--- config.mk ---
export PLATFORM = ihp-sg13g2
export DESIGN_NAME = spi_slave_fifo
export DESIGN_NICKNAME = d
export VERILOG_FILES = /design/src/rtl/spi_slave_fifo.sv
export SDC_FILE = /design/constraint.sdc
export NUM_CORES = 1
export LEC_CHECK = 0
export BUFFER_PORTS_ARGS = -buffer_cell sg13g2_buf_4
export CAP_MARGIN = 30
export CORE_MARGIN = 18
export CORE_UTILIZATION = 60
export DETAILED_ROUTE_END_ITERATION = 8
export GPL_ROUTABILITY_DRIVEN = 0
export PLACE_DENSITY_LB_ADDON = 0.25
export SYNTH_ARGS = -nofsm -noshare
export SYNTH_HDL_FRONTEND = slang
export SYNTH_HIERARCHICAL = 1
export SYNTH_SLANG_ARGS = --single-unit
--- constraint.sdc ---
create_clock -name clk -period 2.5 [get_ports clk]
set_clock_uncertainty 0.05 [all_clocks]
set_input_delay 0.25 -clock clk [delete_from_list [all_inputs] [get_ports clk]]
set_output_delay 0.25 -clock clk [all_outputs]
set_load 0.02 [all_outputs]
--- src/rtl/spi_slave_fifo.sv ---
// -----------------------------------------------------------------------------
// spi_slave_fifo
//   SPI slave with a TX and an RX FIFO on the system-clock side. The SPI pins
//   are asynchronous to clk and are oversampled (clk >= 4x sclk). Words are
//   WIDTH bits, MSB first. All four SPI modes are selected by CPOL/CPHA.
//
// Ports
//   clk, reset            system clock, asynchronous active-high reset
//   sclk, mosi, ce0       SPI inputs from the master (ce0 active low)
//   miso                  SPI output to the master (0 while idle)
//   tx_data/valid/ready   push side of the TX FIFO (ready = not full)
//   rx_data/valid/ready   pop side of the RX FIFO (first-word fall-through)
//   tx_level, rx_level    FIFO occupancy
//   rx_overrun            received word dropped because the RX FIFO was full
//   tx_underrun           frame word started with an empty TX FIFO (FILL sent)
//   frame_error           ce0 deasserted in the middle of a word
//
// spi_slave_fifo_buf
//   Synchronous FIFO used for both directions. Callers qualify wr_en/rd_en;
//   rd_data reads 0 while empty.
// -----------------------------------------------------------------------------

module spi_slave_fifo_buf #(
    parameter int W     = 8,
    parameter int DEPTH = 16
) (
    input  logic                       clk,
    input  logic                       reset,
    input  logic                       wr_en,
    input  logic [W-1:0]               wr_data,
    input  logic                       rd_en,
    output logic [W-1:0]               rd_data,
    output logic                       full,
    output logic                       empty,
    output logic [$clog2(DEPTH):0]     level
);
    localparam int AW = $clog2(DEPTH);
    localparam int PW = AW + 1;

    // The extra pointer MSB distinguishes full from empty when indices match.
    logic [AW:0]  wr_ptr;
    logic [AW:0]  rd_ptr;
    logic [W-1:0] mem [DEPTH];

    // NOTE: sequential state is always assigned with <= so every flop samples
    // pre-edge values regardless of statement order.
    always_ff @(posedge clk or posedge reset) begin
        if (reset) begin
            wr_ptr <= '0;
            rd_ptr <= '0;
        end else begin
            if (wr_en) wr_ptr <= wr_ptr + PW'(1);
            if (rd_en) rd_ptr <= rd_ptr + PW'(1);
        end
    end

    // NOTE: the storage array has no reset; only the pointers decide what is
    // valid, and leaving it unreset lets it map onto plain RAM.
    always_ff @(posedge clk) begin
        if (wr_en) mem[wr_ptr[AW-1:0]] <= wr_data;
    end

    assign empty   = (wr_ptr == rd_ptr);
    assign full    = (wr_ptr[AW] != rd_ptr[AW]) && (wr_ptr[AW-1:0] == rd_ptr[AW-1:0]);
    assign level   = wr_ptr - rd_ptr;
    assign rd_data = empty ? '0 : mem[rd_ptr[AW-1:0]];
endmodule

module spi_slave_fifo #(
    parameter int               WIDTH = 8,
    parameter int               DEPTH = 16,
    parameter bit               CPOL  = 1'b0,
    parameter bit               CPHA  = 1'b0,
    parameter logic [WIDTH-1:0] FILL  = '0
) (
    input  logic                    clk,
    input  logic                    reset,
    input  logic                    sclk,
    input  logic                    mosi,
    input  logic                    ce0,
    output logic                    miso,
    input  logic [WIDTH-1:0]        tx_data,
    input  logic                    tx_valid,
    output logic                    tx_ready,
    output logic [WIDTH-1:0]        rx_data,
    output logic                    rx_valid,
    input  logic                    rx_ready,
    output logic [$clog2(DEPTH):0]  tx_level,
    output logic [$clog2(DEPTH):0]  rx_level,
    output logic                    rx_overrun,
    output logic                    tx_underrun,
    output logic                    frame_error
);
    localparam int CW = $clog2(WIDTH + 1);

    typedef enum logic [1:0] {IDLE, LOAD, SHIFT} state_t;

    state_t           state;
    logic [WIDTH-1:0] tx_shift;
    logic [WIDTH-1:0] rx_shift;
    logic [CW-1:0]    bit_cnt;
    logic             word_done;     // WIDTH bits captured, push pending

    // ------------------------------------------------------------------
    // Input synchronizers: two flops each plus a history flop
    // ------------------------------------------------------------------
    logic sclk_meta, sclk_sync, sclk_prev;
    logic mosi_meta, mosi_sync, mosi_prev;
    logic ce0_meta,  ce0_sync,  ce0_prev;

    always_ff @(posedge clk or posedge reset) begin
        if (reset) begin
            sclk_meta <= 1'b0; sclk_sync <= 1'b0; sclk_prev <= 1'b0;
            mosi_meta <= 1'b0; mosi_sync <= 1'b0; mosi_prev <= 1'b0;
            ce0_meta  <= 1'b0; ce0_sync  <= 1'b0; ce0_prev  <= 1'b0;
        end else begin
            sclk_meta <= sclk; sclk_sync <= sclk_meta; sclk_prev <= sclk_sync;
            mosi_meta <= mosi; mosi_sync <= mosi_meta; mosi_prev <= mosi_sync;
            ce0_meta  <= ce0;  ce0_sync  <= ce0_meta;  ce0_prev  <= ce0_sync;
        end
    end

    // Because ce0 synchronizers reset to 0, a ce0 held low through reset is
    // never seen as a falling edge: a frame needs a fresh ce0 fall after reset.
    logic sclk_rise, sclk_fall, lead_edge, trail_edge, sample_edge, shift_edge;
    logic ce0_fall, ce0_rise;

    assign sclk_rise   = sclk_sync & ~sclk_prev;
    assign sclk_fall   = ~sclk_sync & sclk_prev;
    assign lead_edge   = CPOL ? sclk_fall : sclk_rise;
    assign trail_edge  = CPOL ? sclk_rise : sclk_fall;
    assign sample_edge = CPHA ? trail_edge : lead_edge;
    assign shift_edge  = CPHA ? lead_edge  : trail_edge;
    assign ce0_fall    = ~ce0_sync & ce0_prev;
    assign ce0_rise    = ce0_sync & ~ce0_prev;

    // ------------------------------------------------------------------
    // FIFOs
    // ------------------------------------------------------------------
    logic             tx_full, tx_empty, tx_wr, tx_rd;
    logic [WIDTH-1:0] tx_head, load_word;
    logic             rx_full, rx_empty, rx_wr, rx_rd, rx_push_req;

    assign tx_ready    = ~tx_full;
    assign tx_wr       = tx_valid & ~tx_full;
    assign tx_rd       = (state == LOAD) & ~tx_empty;
    assign load_word   = tx_empty ? FILL : tx_head;

    assign rx_valid    = ~rx_empty;
    assign rx_rd       = rx_ready & ~rx_empty;
    assign rx_push_req = (state == SHIFT) & word_done;
    // A pop in the same cycle frees the slot, so a full FIFO still accepts.
    assign rx_wr       = rx_push_req & (~rx_full | rx_rd);

    spi_slave_fifo_buf #(.W(WIDTH), .DEPTH(DEPTH)) u_tx_fifo (
        .clk     (clk),
        .reset   (reset),
        .wr_en   (tx_wr),
        .wr_data (tx_data),
        .rd_en   (tx_rd),
        .rd_data (tx_head),
        .full    (tx_full),
        .empty   (tx_empty),
        .level   (tx_level)
    );

    spi_slave_fifo_buf #(.W(WIDTH), .DEPTH(DEPTH)) u_rx_fifo (
        .clk     (clk),
        .reset   (reset),
        .wr_en   (rx_wr),
        .wr_data (rx_shift),
        .rd_en   (rx_rd),
        .rd_data (rx_data),
        .full    (rx_full),
        .empty   (rx_empty),
        .level   (rx_level)
    );

    // ------------------------------------------------------------------
    // Frame FSM with registered miso and event pulses
    // ------------------------------------------------------------------
    always_ff @(posedge clk or posedge reset) begin
        if (reset) begin
            state       <= IDLE;
            tx_shift    <= '0;
            rx_shift    <= '0;
            bit_cnt     <= '0;
            word_done   <= 1'b0;
            miso        <= 1'b0;
            frame_error <= 1'b0;
            tx_underrun <= 1'b0;
            rx_overrun  <= 1'b0;
        end else begin
            frame_error <= 1'b0;
            tx_underrun <= 1'b0;
            rx_overrun  <= rx_push_req & rx_full & ~rx_rd;

            unique case (state)
                IDLE: begin
                    miso <= 1'b0;
                    if (ce0_fall) state <= LOAD;
                end

                LOAD: begin
                    bit_cnt     <= '0;
                    word_done   <= 1'b0;
                    rx_shift    <= '0;
                    tx_underrun <= tx_empty;
                    if (ce0_rise) begin
                        state <= IDLE;
                        miso  <= 1'b0;
                    end else begin
                        state <= SHIFT;
                        // CPHA=0 presents the MSB right away. CPHA=1 waits for
                        // the first leading edge, which can already land here
                        // on back-to-back words at the minimum clk ratio.
                        if (!CPHA || shift_edge) begin
                            miso     <= load_word[WIDTH-1];
                            tx_shift <= load_word << 1;
                        end else begin
                            miso     <= 1'b0;
                            tx_shift <= load_word;
                        end
                    end
                end

                SHIFT: begin
                    if (word_done) begin
                        // Push happens this cycle through rx_wr.
                        word_done <= 1'b0;
                        if (ce0_sync) begin
                            state <= IDLE;
                            miso  <= 1'b0;
                        end else begin
                            state <= LOAD;
                        end
                    end else if (ce0_rise) begin
                        frame_error <= (bit_cnt != '0);
                        state       <= IDLE;
                        miso        <= 1'b0;
                    end else begin
                        if (sample_edge) begin
                            // mosi_prev is aligned with sclk_prev: the data
                            // level just before the sampling edge.
                            rx_shift <= {rx_shift[WIDTH-2:0], mosi_prev};
                            bit_cnt  <= bit_cnt + CW'(1);
                            if (bit_cnt == CW'(WIDTH - 1)) word_done <= 1'b1;
                        end
                        // With CPHA=0 a trailing edge at bit count 0 is the
                        // tail of the previous word, not a shift request.
                        if (shift_edge && (CPHA || bit_cnt != '0)) begin
                            miso     <= tx_shift[WIDTH-1];
                            tx_shift <= tx_shift << 1;
                        end
                    end
                end

                default: state <= IDLE;
            endcase
        end
    end
endmodule

==> results of run 1 <==
## layer usage
| layer | global-route usage (%) | wire (um) | up-vias |
|---|---|---|---|
| Metal2 | 25.0 | 24400 | 4155 |
| Metal1 | - | - | 4673 |
| Metal3 | 14.0 | 18300 | 154 |
| Metal5 | 0 | 0 | - |
| Metal4 | 0.134 | 1100 | 0 |
## state kept, by name, summed over array words and instances, names as in the netlist, 2 cells and up
| signal | count |
|---|---|
| tx_shift | 7 |
| state | 2 |
| rx_shift | 8 |
| u_rx_fifo/wr_ptr | 5 |
| u_tx_fifo/mem | 128 |
| u_rx_fifo/rd_ptr | 5 |
| bit_cnt | 4 |
| u_tx_fifo/wr_ptr | 5 |
| u_tx_fifo/rd_ptr | 5 |
| u_rx_fifo/mem | 128 |
## cell usage in the layout (no fill, tap or decap), types with 3 or more instances in the layout
master         synthesis  layout
a22oi_1               24      24
or2_1                  3       3
xor2_1                10      10
o21ai_1               29      29
nand3_1               15      15
a21oi_1               20      20
a221oi_1              11      11
dlygate4sd3_1          0       3
nor2_2                 3       3
nor3_1                17      17
nand2_2                4       4
nor2b_1               20      20
buf_4                  9      39
a21o_1                12      12
xnor2_1               26      26
nand2b_1              28      28
dfrbpq_1             311     311
nor4_1                 3       3
tiehi                  2     256
buf_16                 2      40
nand3b_1               3       3
inv_1                 15      16
mux4_1                61      61
nor2b_2                3       3
nand2_1               32      32
mux2_1               260     260
buf_8                 15       9
nor2_1                44      44
buf_1                 38     111
nand4_1                9       9
and2_1                 9       9
## stage by stage
step           cell area [sq um]  util (%)  worst slack (ns)  hold slack [ns]  power, mW
2_1_floorplan              28800         -             0.603            0.134       12.3
3_3_place_gp               28900      65.7             0.322            0.135       13.1
3_5_place_dp               28900      65.7             0.208            0.134       13.2
4_1_cts                    31000      70.5             0.176           0.0650       17.2
5_1_grt                    31000      70.5            0.0140           0.0529       17.8
6_report                   31000      70.5             0.190           0.0888       17.1
## area by class of cell
type	instances	area (sq um)	area share, %
sequential	311	15200	49.1
multi-input combinational	655	10400	33.5
clock buffer	49	2030	6.53
tie	256	1860	5.99
timing repair buffer	155	1440	4.63
inverter	15	81.6	0.263
clock inverter	1	5.44	0.0175
## worst paths after layout
path | end | from | cells past startpoint | slack, ns
worst max-delay path | u_rx_fifo/mem[8][3] | u_rx_fifo/wr_ptr[0] | 9 | 0.19
worst min-delay path | u_tx_fifo/mem[8][2] | tx_data[2] | 2 | 0.09
worst max register to register | u_rx_fifo/mem[8][3] | u_rx_fifo/wr_ptr[0] | 9 | 0.19
worst min register to register | sclk_sync | sclk_meta | 0 | 0.14
max in group asynchronous | sclk_meta | reset | 5 | 1.48
min in group asynchronous | u_tx_fifo/rd_ptr[0] | reset | 2 | 0.16
## worst max-delay path, cell delays in order, from the launching register on
cell	delay, ns
dfrbpq_1	0.28
xor2_1	0.18
nand3b_1	0.12
nor2_2	0.07
nor2b_1	0.15
nand2b_1	0.14
nor2b_1	0.25
nor2b_2	0.20
nand3_1	0.50
mux2_1	0.25
## what timing repair did
action	4_1_cts	5_1_grt
gates resized for setup	0	0
hold endpoints to repair	3	0
setup buffers	0	3
endpoints found under the setup margin	0	14
hold buffers	3	0
## logic make-up (layout without fill, tap and decap cells)
logic type                after synthesis  count (layout)
other                                   2             256
buffers and inverters                 124             220
muxes                                 323             323
and+or+nand+nor                       200             200
AOI/OAI and AO/OA                      96              96
xor gates and xnor gates               36              36
DFF                                   311             311
## power by group through the flow
stage | clock [mW] | combinational (mW) | sequential, mW
2_1_floorplan | 0 | 3.60 | 8.71
3_3_place_gp | 0 | 4.24 | 8.89
3_5_place_dp | 0 | 4.30 | 8.92
4_1_cts | 4.00 | 4.33 | 8.87
5_1_grt | 4.18 | 4.65 | 8.96
6_report | 3.97 | 4.32 | 8.86
==> summary.txt, run 1 <==
Detailed routing
  • DRT antenna net count: 0
  • Detailed Routing Iterations Pass 1: 4
  • WL per Instance: 30.4 um
  • Via count: 8982
  • Final WL: 43800 um
  • Vias/cell: 6.23
  • DRC viols: 0
  • First DRT Iteration DRCs: 481

Power
  • Clk pwr share: 23.1%
  • Sw frac: 21.5%
  • P_int: 13.5 mW
  • Power Dens Cells: 552 nW/um^2
  • Sequential power share: 51.7%
  • Worst vdd ir: 0.0120 V
  • P_sw: 3.68 mW
  • Logic pwr share: 25.2%
  • Leakage: 1040 nW

Setup path
  • Critical Path AT: 2.44 ns
  • Worst Path Required: 2.63 ns
  • Crit Path Category: register to register
  • Critical Path End Type: register
  • CP Launch Type: register
  • Critical-path maximum fanout: 8

Global routing
  • Vias in the first global route: 9660
  • Largest net degree at the start of global routing: 9
  • GRT Overall Usage: 9.47%
  • First-pass GRT wire length: 68600 um
  • Initial antenna violation count: 0
  • Gr ovfl total: 0

Synthesis
  • Most frequent cell after synthesis: dfrbpq_1
  • Register area share after synthesis: 56.5%
  • Most common flop cell mapped by yosys: dfrbpq_1
  • Post-synth top area cell: dfrbpq_1
  • Post-synthesis compound-gate area fraction: 3.77%
  • Synth cell count leaders: dfrbpq_1, mux2_1, mux4_1
  • Synth top area share: 56.5%
  • Simple-Gate Fraction of Synth Area: 6.58%
  • Post-Syn Area: 27000 sq um
  • Ys Warns: 5
  • Cells after Synth: 1092
  • Average size of a mapped cell: 24.7 sq um
  • Largest family of logic cells by synthesized area: multiplexers
  • Yosys cell types: 37
  • Ranking of synthesized cells by area: dfrbpq_1, mux2_1, mux4_1
  • Xor/xnor cell area share of the yosys netlist: 1.94%
  • Mux share of post-synthesis cell area: 26.2%
  • Yosys reg bits: 311

Layout
  • Ratio of cells with drive above 1 in the final layout: 7.28%
  • Diode count: 0
  • # fillers: 1790
  • Final Non-Filler Cells: 1442
  • Fin nets: 1457
  • Layout area overhead: 15.0%

Clocking
  • CTS sink count: 311
  • Clk buf depth: 3
  • TritonCTS buffer count: 48
  • Clock Latency Late Sink: 0.31 ns
  • TritonCTS clock tree: done
  • Clock transition at path regs: 0.02 ns
  • Htree depth: 3
  • Root Driver: buf_8

Placement
  • IO Port Bufs: 38
  • Cells after DPL: 1386
  • Detailed placer's ending HPWL: 31600 um

Min path
  • Worst hold path class: input port to register

Floorplan
  • Core Footprint: 44000 sq um
  • Die Width: 248 um
  • IO Pins: 39
  • N_taps: 0
  • Starting Density: 61.3%
  • Cell row count: 55
  • Full die area: 61500 sq um
  • Chip height: 248 um

Timing
  • Max-slew violation count: 0
  • Max-fanout violation count: 0
  • Final worst path period need: 2.31 ns
  • RSZ-0062 raised after global routing: false
  • Final worst path period share: 92.4%
  • # setup viols final: 0
  • Max Fclk: 433 MHz
  • Slew @ Worst Pin: 0.664 ns
  • Setup TNS: 0 ns
  • Worst rel slew slack: 73.5%
  • Final hold violation count: 0

Job
  • Number of max-cap violations: 0

Run status
  • Outcome: completed
Note: power is estimated with default switching activity, not from simulation.
==> inputs of run 2 (changes only) <==
Settings changed: CORE_UTILIZATION 60 to 50.
==> run 2 against run 1 <==
Combinational power is essentially flat. Clock-buffer cell count is the same. Worst hold slack gained 0.0021 ns. First-iteration DRC count shrank 16%. Sequential power is essentially flat. Final cell count is essentially flat. Via count shrank 0.88%. Global-route usage shrank 1.5 points. Wire length shrank 0.86%. Register-to-register slack gained 0.02 ns. Sequential share of layout area is essentially flat. Maximum frequency grew 0.69%. Critical path type unchanged. Largest cell class unchanged.
==> summary.txt, run 2 (synthesized netlist as in run 1, its figures left out) <==
Detailed routing
  • Via count: 8903 (-0.88%)
  • First DRT Iteration DRCs: 403 (-16%)
  • DRC viols: 0 (unchanged)
  • WL per Instance: 30.1 um (-0.93%)
  • Detailed Routing Iterations Pass 1: 4 (unchanged)
  • Vias/cell: 6.17 (-0.95%)
  • WL Metal4: 761 um (-31%)
  • DRT antenna net count: 0 (unchanged)
  • Wire length on Metal3: 18600 um (+1.4%)
  • WL Metal2: 24100 um (-1.2%)
  • Final WL: 43500 um (-0.86%)

Timing
  • Slew @ Worst Pin: 0.890 ns (+0.225 ns)
  • Final worst path period need: 2.29 ns (-0.0158 ns)
  • RSZ-0062 raised after global routing: false
  • Final hold violation count: 0 (unchanged)
  • Max Fclk: 436 MHz (+0.69%)
  • Final worst path period share: 91.8% (-0.63 points)
  • Setup TNS: 0 ns (unchanged)
  • Max-fanout violation count: 0 (unchanged)
  • # setup viols final: 0 (unchanged)
  • Max-slew violation count: 0 (unchanged)
  • Worst rel slew slack: 64.5% (-9.0 points)

Min path
  • Hold_sp: tx_data[0]
  • Hold Crit Depth: 2 (unchanged)
  • Hold Crit Endpoint: u_tx_fifo/mem[8][0]
  • Worst hold path class: input port to register

Setup path
  • Crit Path Category: register to register
  • CP top delay family: simple AND/OR/NAND/NOR gates
  • Reg2reg setup slack: 0.21 ns (+0.02 ns)
  • Buf/Inv on CP: 1 (+1)
  • Reg2Reg Depth: 10 (+1)
  • CP Launch Type: register
  • CP Cell Sequence: xor2_1 > nand3b_1 > nor2_2 > nor2b_1 > nand2b_1 > nor2b_1 > nand3_1 > nor2_1 > buf_1 > mux2_1
  • Crit-path max cell delay: 0.37 ns (-0.13 ns)
  • CP max-delay cell: nand3_1
  • Critical Path AT: 2.43 ns (about the same)
  • Worst Path Required: 2.64 ns (about the same)
  • Reg-to-Reg Start: u_rx_fifo/wr_ptr[0]
  • Reg-to-reg endpoint: u_rx_fifo/mem[11][2]
  • Top cell by count, worst path: nor2b_1
  • Critical Path End Type: register
  • Critical-path maximum fanout: 8 (unchanged)

Floorplan
  • Chip height: 268 um (+8.2%)
  • Die Width: 268 um (+8.2%)
  • Core Footprint: 53500 sq um (+21%)
  • Starting Density: 50.5% (-11 points)
  • N_taps: 0 (unchanged)
  • Full die area: 72000 sq um (+17%)
  • IO Pins: 39 (unchanged)
  • Cell row count: 61 (+11%)

Job
  • Number of max-cap violations: 0 (unchanged)

Clocking
  • Setup bufs post-CTS: 0 (unchanged)
  • Clock Latency Late Sink: 0.31 ns (about the same)
  • TritonCTS buffer count: 48 (unchanged)
  • Clk buf depth: 3 (unchanged)
  • Clock transition at path regs: 0.03 ns (about the same)
  • Htree depth: 3 (unchanged)
  • TritonCTS clock tree: done
  • CTS sink count: 311 (unchanged)
  • Root Driver: buf_8

Layout
  • Layout area overhead: 15.0% (about the same)
  • Ratio of cells with drive above 1 in the final layout: 7.35% (+0.064 points)
  • Commonest non-fill, non-tap cells in the layout: dfrbpq_1, mux2_1, tiehi
  • FF/Latch Area: 15200 sq um (unchanged)
  • Diode count: 0 (unchanged)
  • Fin nets: 1458 (+0.069%)
  • # fillers: 2589 (+45%)
  • Post-layout util: 58.1% (-12 points)
  • Multi-input logic area: 10400 sq um (unchanged)
  • Commonest non-fill, non-tap cell in the layout: dfrbpq_1

Run status
  • Outcome: completed

Power
  • Worst vdd ir: 0.00860 V (-29%)
  • Leakage: 1620 nW (+55%)
  • Power Dens Cells: 553 nW/um^2 (about the same)

Global routing
  • Initial antenna violation count: 0 (unchanged)
  • GRT Overall Usage: 8.01% (-1.5 points)
  • Largest net degree at the start of global routing: 9 (unchanged)
  • Gr ovfl total: 0 (unchanged)
  • Vias in the first global route: 9660 (unchanged)
  • First-pass GRT wire length: 68100 um (-0.73%)

Placement
  • IO Port Bufs: 38 (unchanged)
  • Detailed placer's ending HPWL: 31900 um (+0.84%)
## run 2: cell count changes in the layout (fill, tap and decap cells not counted), sizes merged
cell / change
buf: +1
## run 2: worst max-delay path by stage
stage                        start                   end  depth (start not counted)
2_1_floorplan  u_rx_fifo/wr_ptr[0]   u_rx_fifo/mem[2][0]                         13
3_3_place_gp   u_tx_fifo/rd_ptr[1]   u_tx_fifo/mem[9][1]                          7
3_5_place_dp   u_tx_fifo/rd_ptr[1]   u_tx_fifo/mem[9][3]                          7
4_1_cts        u_rx_fifo/rd_ptr[0]            rx_data[0]                          7
5_1_grt        u_tx_fifo/rd_ptr[1]   u_tx_fifo/mem[9][1]                          7
6_report       u_rx_fifo/wr_ptr[0]  u_rx_fifo/mem[11][2]                         10
## run 2: metrics by stage
stage / hold WS [ns] / std cells / cell area, sq um / setup slack, ns / total power, mW
finish: 0.0909 / 1443 / 31000 / 0.206 / 17.2
global route: 0.0498 / 1443 / 31000 / 0.0353 / 17.8
CTS: 0.0640 / 1443 / 31000 / 0.0273 / 17.2
detailed placement: 0.134 / 1390 / 29000 / 0.236 / 13.2
global placement: 0.136 / 1390 / 29000 / 0.250 / 13.2
floorplan: 0.134 / 1346 / 28800 / 0.603 / 12.3
## run 2: worst register-to-register path, stage delays in order, from the launching register on
cell and delay (ns):
dfrbpq_1 0.28, xor2_1 0.19, nand3b_1 0.12, nor2_2 0.04, nor2b_1 0.13, nand2b_1 0.12
nor2b_1 0.25, nand3_1 0.37, nor2_1 0.13, buf_1 0.25, mux2_1 0.22
## run 2: per-layer routing
layer,GRT usage [%],vias up,part of all wire (%)
Metal3,12.4,119,43
Metal4,0.0359,0,1.8
Metal2,20.5,4117,56
Metal1,-,4667,-
Metal5,0,-,0
## run 2: layout make-up
| class | instances | area share (%) |
|---|---|---|
| sequential | 311 | 49.1 |
| tie | 256 | 5.98 |
| timing repair buffer | 156 | 4.65 |
| inverter | 15 | 0.263 |
| multi-input combinational | 655 | 33.5 |
| clock buffer | 49 | 6.53 |
| clock inverter | 1 | 0.0175 |
## run 2: repair_timing
item / CTS / global route
setup endpoints to repair: 4 / 7
hold buffers: 3 / 0
hold endpoints to repair: 3 / 0
gates resized for setup: 1 / 3
## run 2: power by group
part	switching (mW)	internal, mW	total (mW)
combinational	1.80	2.50	4.31
clock	1.42	2.58	4.00
sequential	0.466	8.38	8.85
total	3.69	13.5	17.2
==> inputs of run 3 (changes only) <==
Settings changed: CORE_UTILIZATION 50 to 60, SKIP_CTS_REPAIR_TIMING set to 1.
Clock period 2.5 ns to 2.4 ns, I/O delays scaled along.
==> run 3 against run 2 <==
Setup slack got worse by 0.050 ns. Wire length fell by 1.5%. Final cell count hardly changed. Power increased by 4.0%. Clock power rose by 3%. Global-route usage rose by 1.2 points. Via count up 0.25%. First-iteration DRC count increased by 15%. Largest cell class unchanged.
==> summary.txt, run 3 (synthesized netlist as in run 1, its figures left out) <==
Run status
  • Outcome: completed

Job
  • Number of max-cap violations: 0 (unchanged)

Detailed routing
  • DRT antenna net count: 0 (unchanged)
  • Via count: 8925 (+0.25%)
  • WL Metal4: 840 um (+10%)
  • Detailed Routing Iterations Pass 1: 5 (+1)
  • WL Metal2: 23900 um (-0.91%)
  • Wire length on Metal3: 18100 um (-2.8%)
  • WL per Instance: 29.7 um (-1.4%)
  • DRC viols: 0 (unchanged)
  • Vias/cell: 6.19 (+0.32%)
  • First DRT Iteration DRCs: 462 (+15%)
  • Final WL: 42800 um (-1.5%)

Timing
  • Final worst path period share: 93.5% (+1.7 points)
  • Final worst path period need: 2.24 ns (-0.0502 ns)
  • Max-fanout violation count: 0 (unchanged)
  • Final hold violation count: 0 (unchanged)
  • RSZ-0062 raised after global routing: false
  • Worst rel slew slack: 82.5% (+18 points)
  • Slew @ Worst Pin: 0.439 ns (-0.450 ns)
  • Max Fclk: 446 MHz (+2.2%)
  • Worst hold slack: 0.0889 ns (-0.00196 ns)
  • Setup TNS: 0 ns (unchanged)
  • Final setup margin: 0.156 ns (-0.0498 ns)
  • Max-slew violation count: 0 (unchanged)
  • # setup viols final: 0 (unchanged)

Layout
  • Ratio of cells with drive above 1 in the final layout: 7.49% (+0.14 points)
  • Fin nets: 1457 (-0.069%)
  • Commonest non-fill, non-tap cell in the layout: dfrbpq_1
  • Commonest non-fill, non-tap cells in the layout: dfrbpq_1, mux2_1, tiehi
  • # fillers: 1769 (-32%)
  • Layout area overhead: 15.0% (about the same)
  • Diode count: 0 (unchanged)

Clocking
  • Clock Latency Late Sink: 0.30 ns (about the same)
  • TritonCTS buffer count: 48 (unchanged)
  • Clock transition at path regs: 0.03 ns (about the same)
  • CTS sink count: 311 (unchanged)
  • TritonCTS clock tree: done
  • Htree depth: 3 (unchanged)
  • Clk buf depth: 3 (unchanged)
  • Root Driver: buf_8

Global routing
  • Gr ovfl total: 0 (unchanged)
  • GRT Overall Usage: 9.22% (+1.2 points)
  • Initial antenna violation count: 0 (unchanged)
  • Largest net degree at the start of global routing: 9 (unchanged)
  • Vias in the first global route: 9498 (-1.7%)
  • First-pass GRT wire length: 67200 um (-1.3%)

Setup path
  • Crit Path Category: register to register
  • CP top delay family: simple AND/OR/NAND/NOR gates
  • Crit path launch: u_rx_fifo/wr_ptr[0]
  • CP endpoint: u_rx_fifo/mem[2][3]
  • CP Cell Sequence: xor2_1 > nand3b_1 > nor2_2 > nor2b_1 > nand2b_1 > nor2b_1 > nor2b_2 > nand2_2 > nor3_1 > buf_1 > mux2_1
  • Crit-path max cell delay: 0.27 ns (-0.10 ns)
  • Reg2Reg Depth: 11 (+1)
  • Critical-path maximum fanout: 8 (unchanged)
  • CP max-delay cell: dfrbpq_1
  • Worst Path Required: 2.53 ns (-0.11 ns)
  • Buf/Inv on CP: 1 (unchanged)
  • Reg-to-reg endpoint: u_rx_fifo/mem[2][3]
  • Worst path depth: 11 (+1)
  • Critical Path End Type: register
  • Top cell by count, worst path: nor2b_1
  • Critical Path AT: 2.37 ns (-0.06 ns)
  • Reg2reg setup slack: 0.16 ns (-0.05 ns)
  • CP Launch Type: register
  • Reg-to-Reg Start: u_rx_fifo/wr_ptr[0]

Power
  • Worst vdd ir: 0.00417 V (-52%)
  • Leakage: 1040 nW (-36%)
  • Power Dens Cells: 575 nW/um^2 (+4.0%)

Floorplan
  • Cell row count: 55 (-9.8%)
  • N_taps: 0 (unchanged)
  • Starting Density: 61.3% (+11 points)
  • IO Pins: 39 (unchanged)
  • Die Width: 248 um (-7.5%)
  • Core Footprint: 44000 sq um (-18%)
  • Full die area: 61500 sq um (-15%)
  • Chip height: 248 um (-7.5%)

Min path
  • Hold Crit Depth: 2 (unchanged)
  • Hold_sp: tx_data[6]
  • Worst hold path class: input port to register

Placement
  • IO Port Bufs: 38 (unchanged)
  • Detailed placer's ending HPWL: 31700 um (-0.56%)
  • Pre-CTS WS: 0.106 ns (-0.130 ns)
run 3: stage by stage:
stage	instance area [sq um]	total power, mW	utilization (%)	instances
after global routing	31000	18.5	70.6	1442
after global placement	28900	13.7	65.8	1387
after CTS	31000	17.9	70.4	1437
after detailed placement	28900	13.8	65.8	1387
final	31000	17.8	70.6	1442
after floorplan	28800	12.8	-	1346
run 3: where the power goes:
group | internal [mW] | total [mW] | switching, mW
registers | 8.73 | 9.22 | 0.488
logic | 2.61 | 4.51 | 1.90
clock network | 2.69 | 4.12 | 1.43
total | 14.0 | 17.8 | 3.82
run 3: final cells by class:
| class | instances | area, sq um | area share, % |
|---|---|---|---|
| clock buffers | 49 | 2030 | 6.53 |
| tie cells | 256 | 1860 | 5.98 |
| inverters | 15 | 81.6 | 0.263 |
| clock inverters | 1 | 5.44 | 0.0175 |
| multi-input cells | 655 | 10400 | 33.5 |
| repair buffers | 155 | 1440 | 4.65 |
| flip-flops and latches | 311 | 15200 | 49.1 |
run 3: how the worst min path moves through the flow:
stage                           end  slack [ns]
6_report       u_tx_fifo/mem[11][6]        0.09
5_1_grt        u_tx_fifo/mem[11][6]        0.04
4_1_cts                   mosi_meta       -0.05
3_5_place_dp               ce0_sync        0.14
3_3_place_gp               ce0_sync        0.14
2_1_floorplan              ce0_sync        0.13
run 3: metal layers:
metal   share of wire [%]  GRT usage (%)  vias to the layer above
Metal3                 42           14.1                      148
Metal2                 56           23.7                     4111
Metal5             0.0047              0                        -
Metal1                  -              -                     4664
Metal4                2.0              0                        2
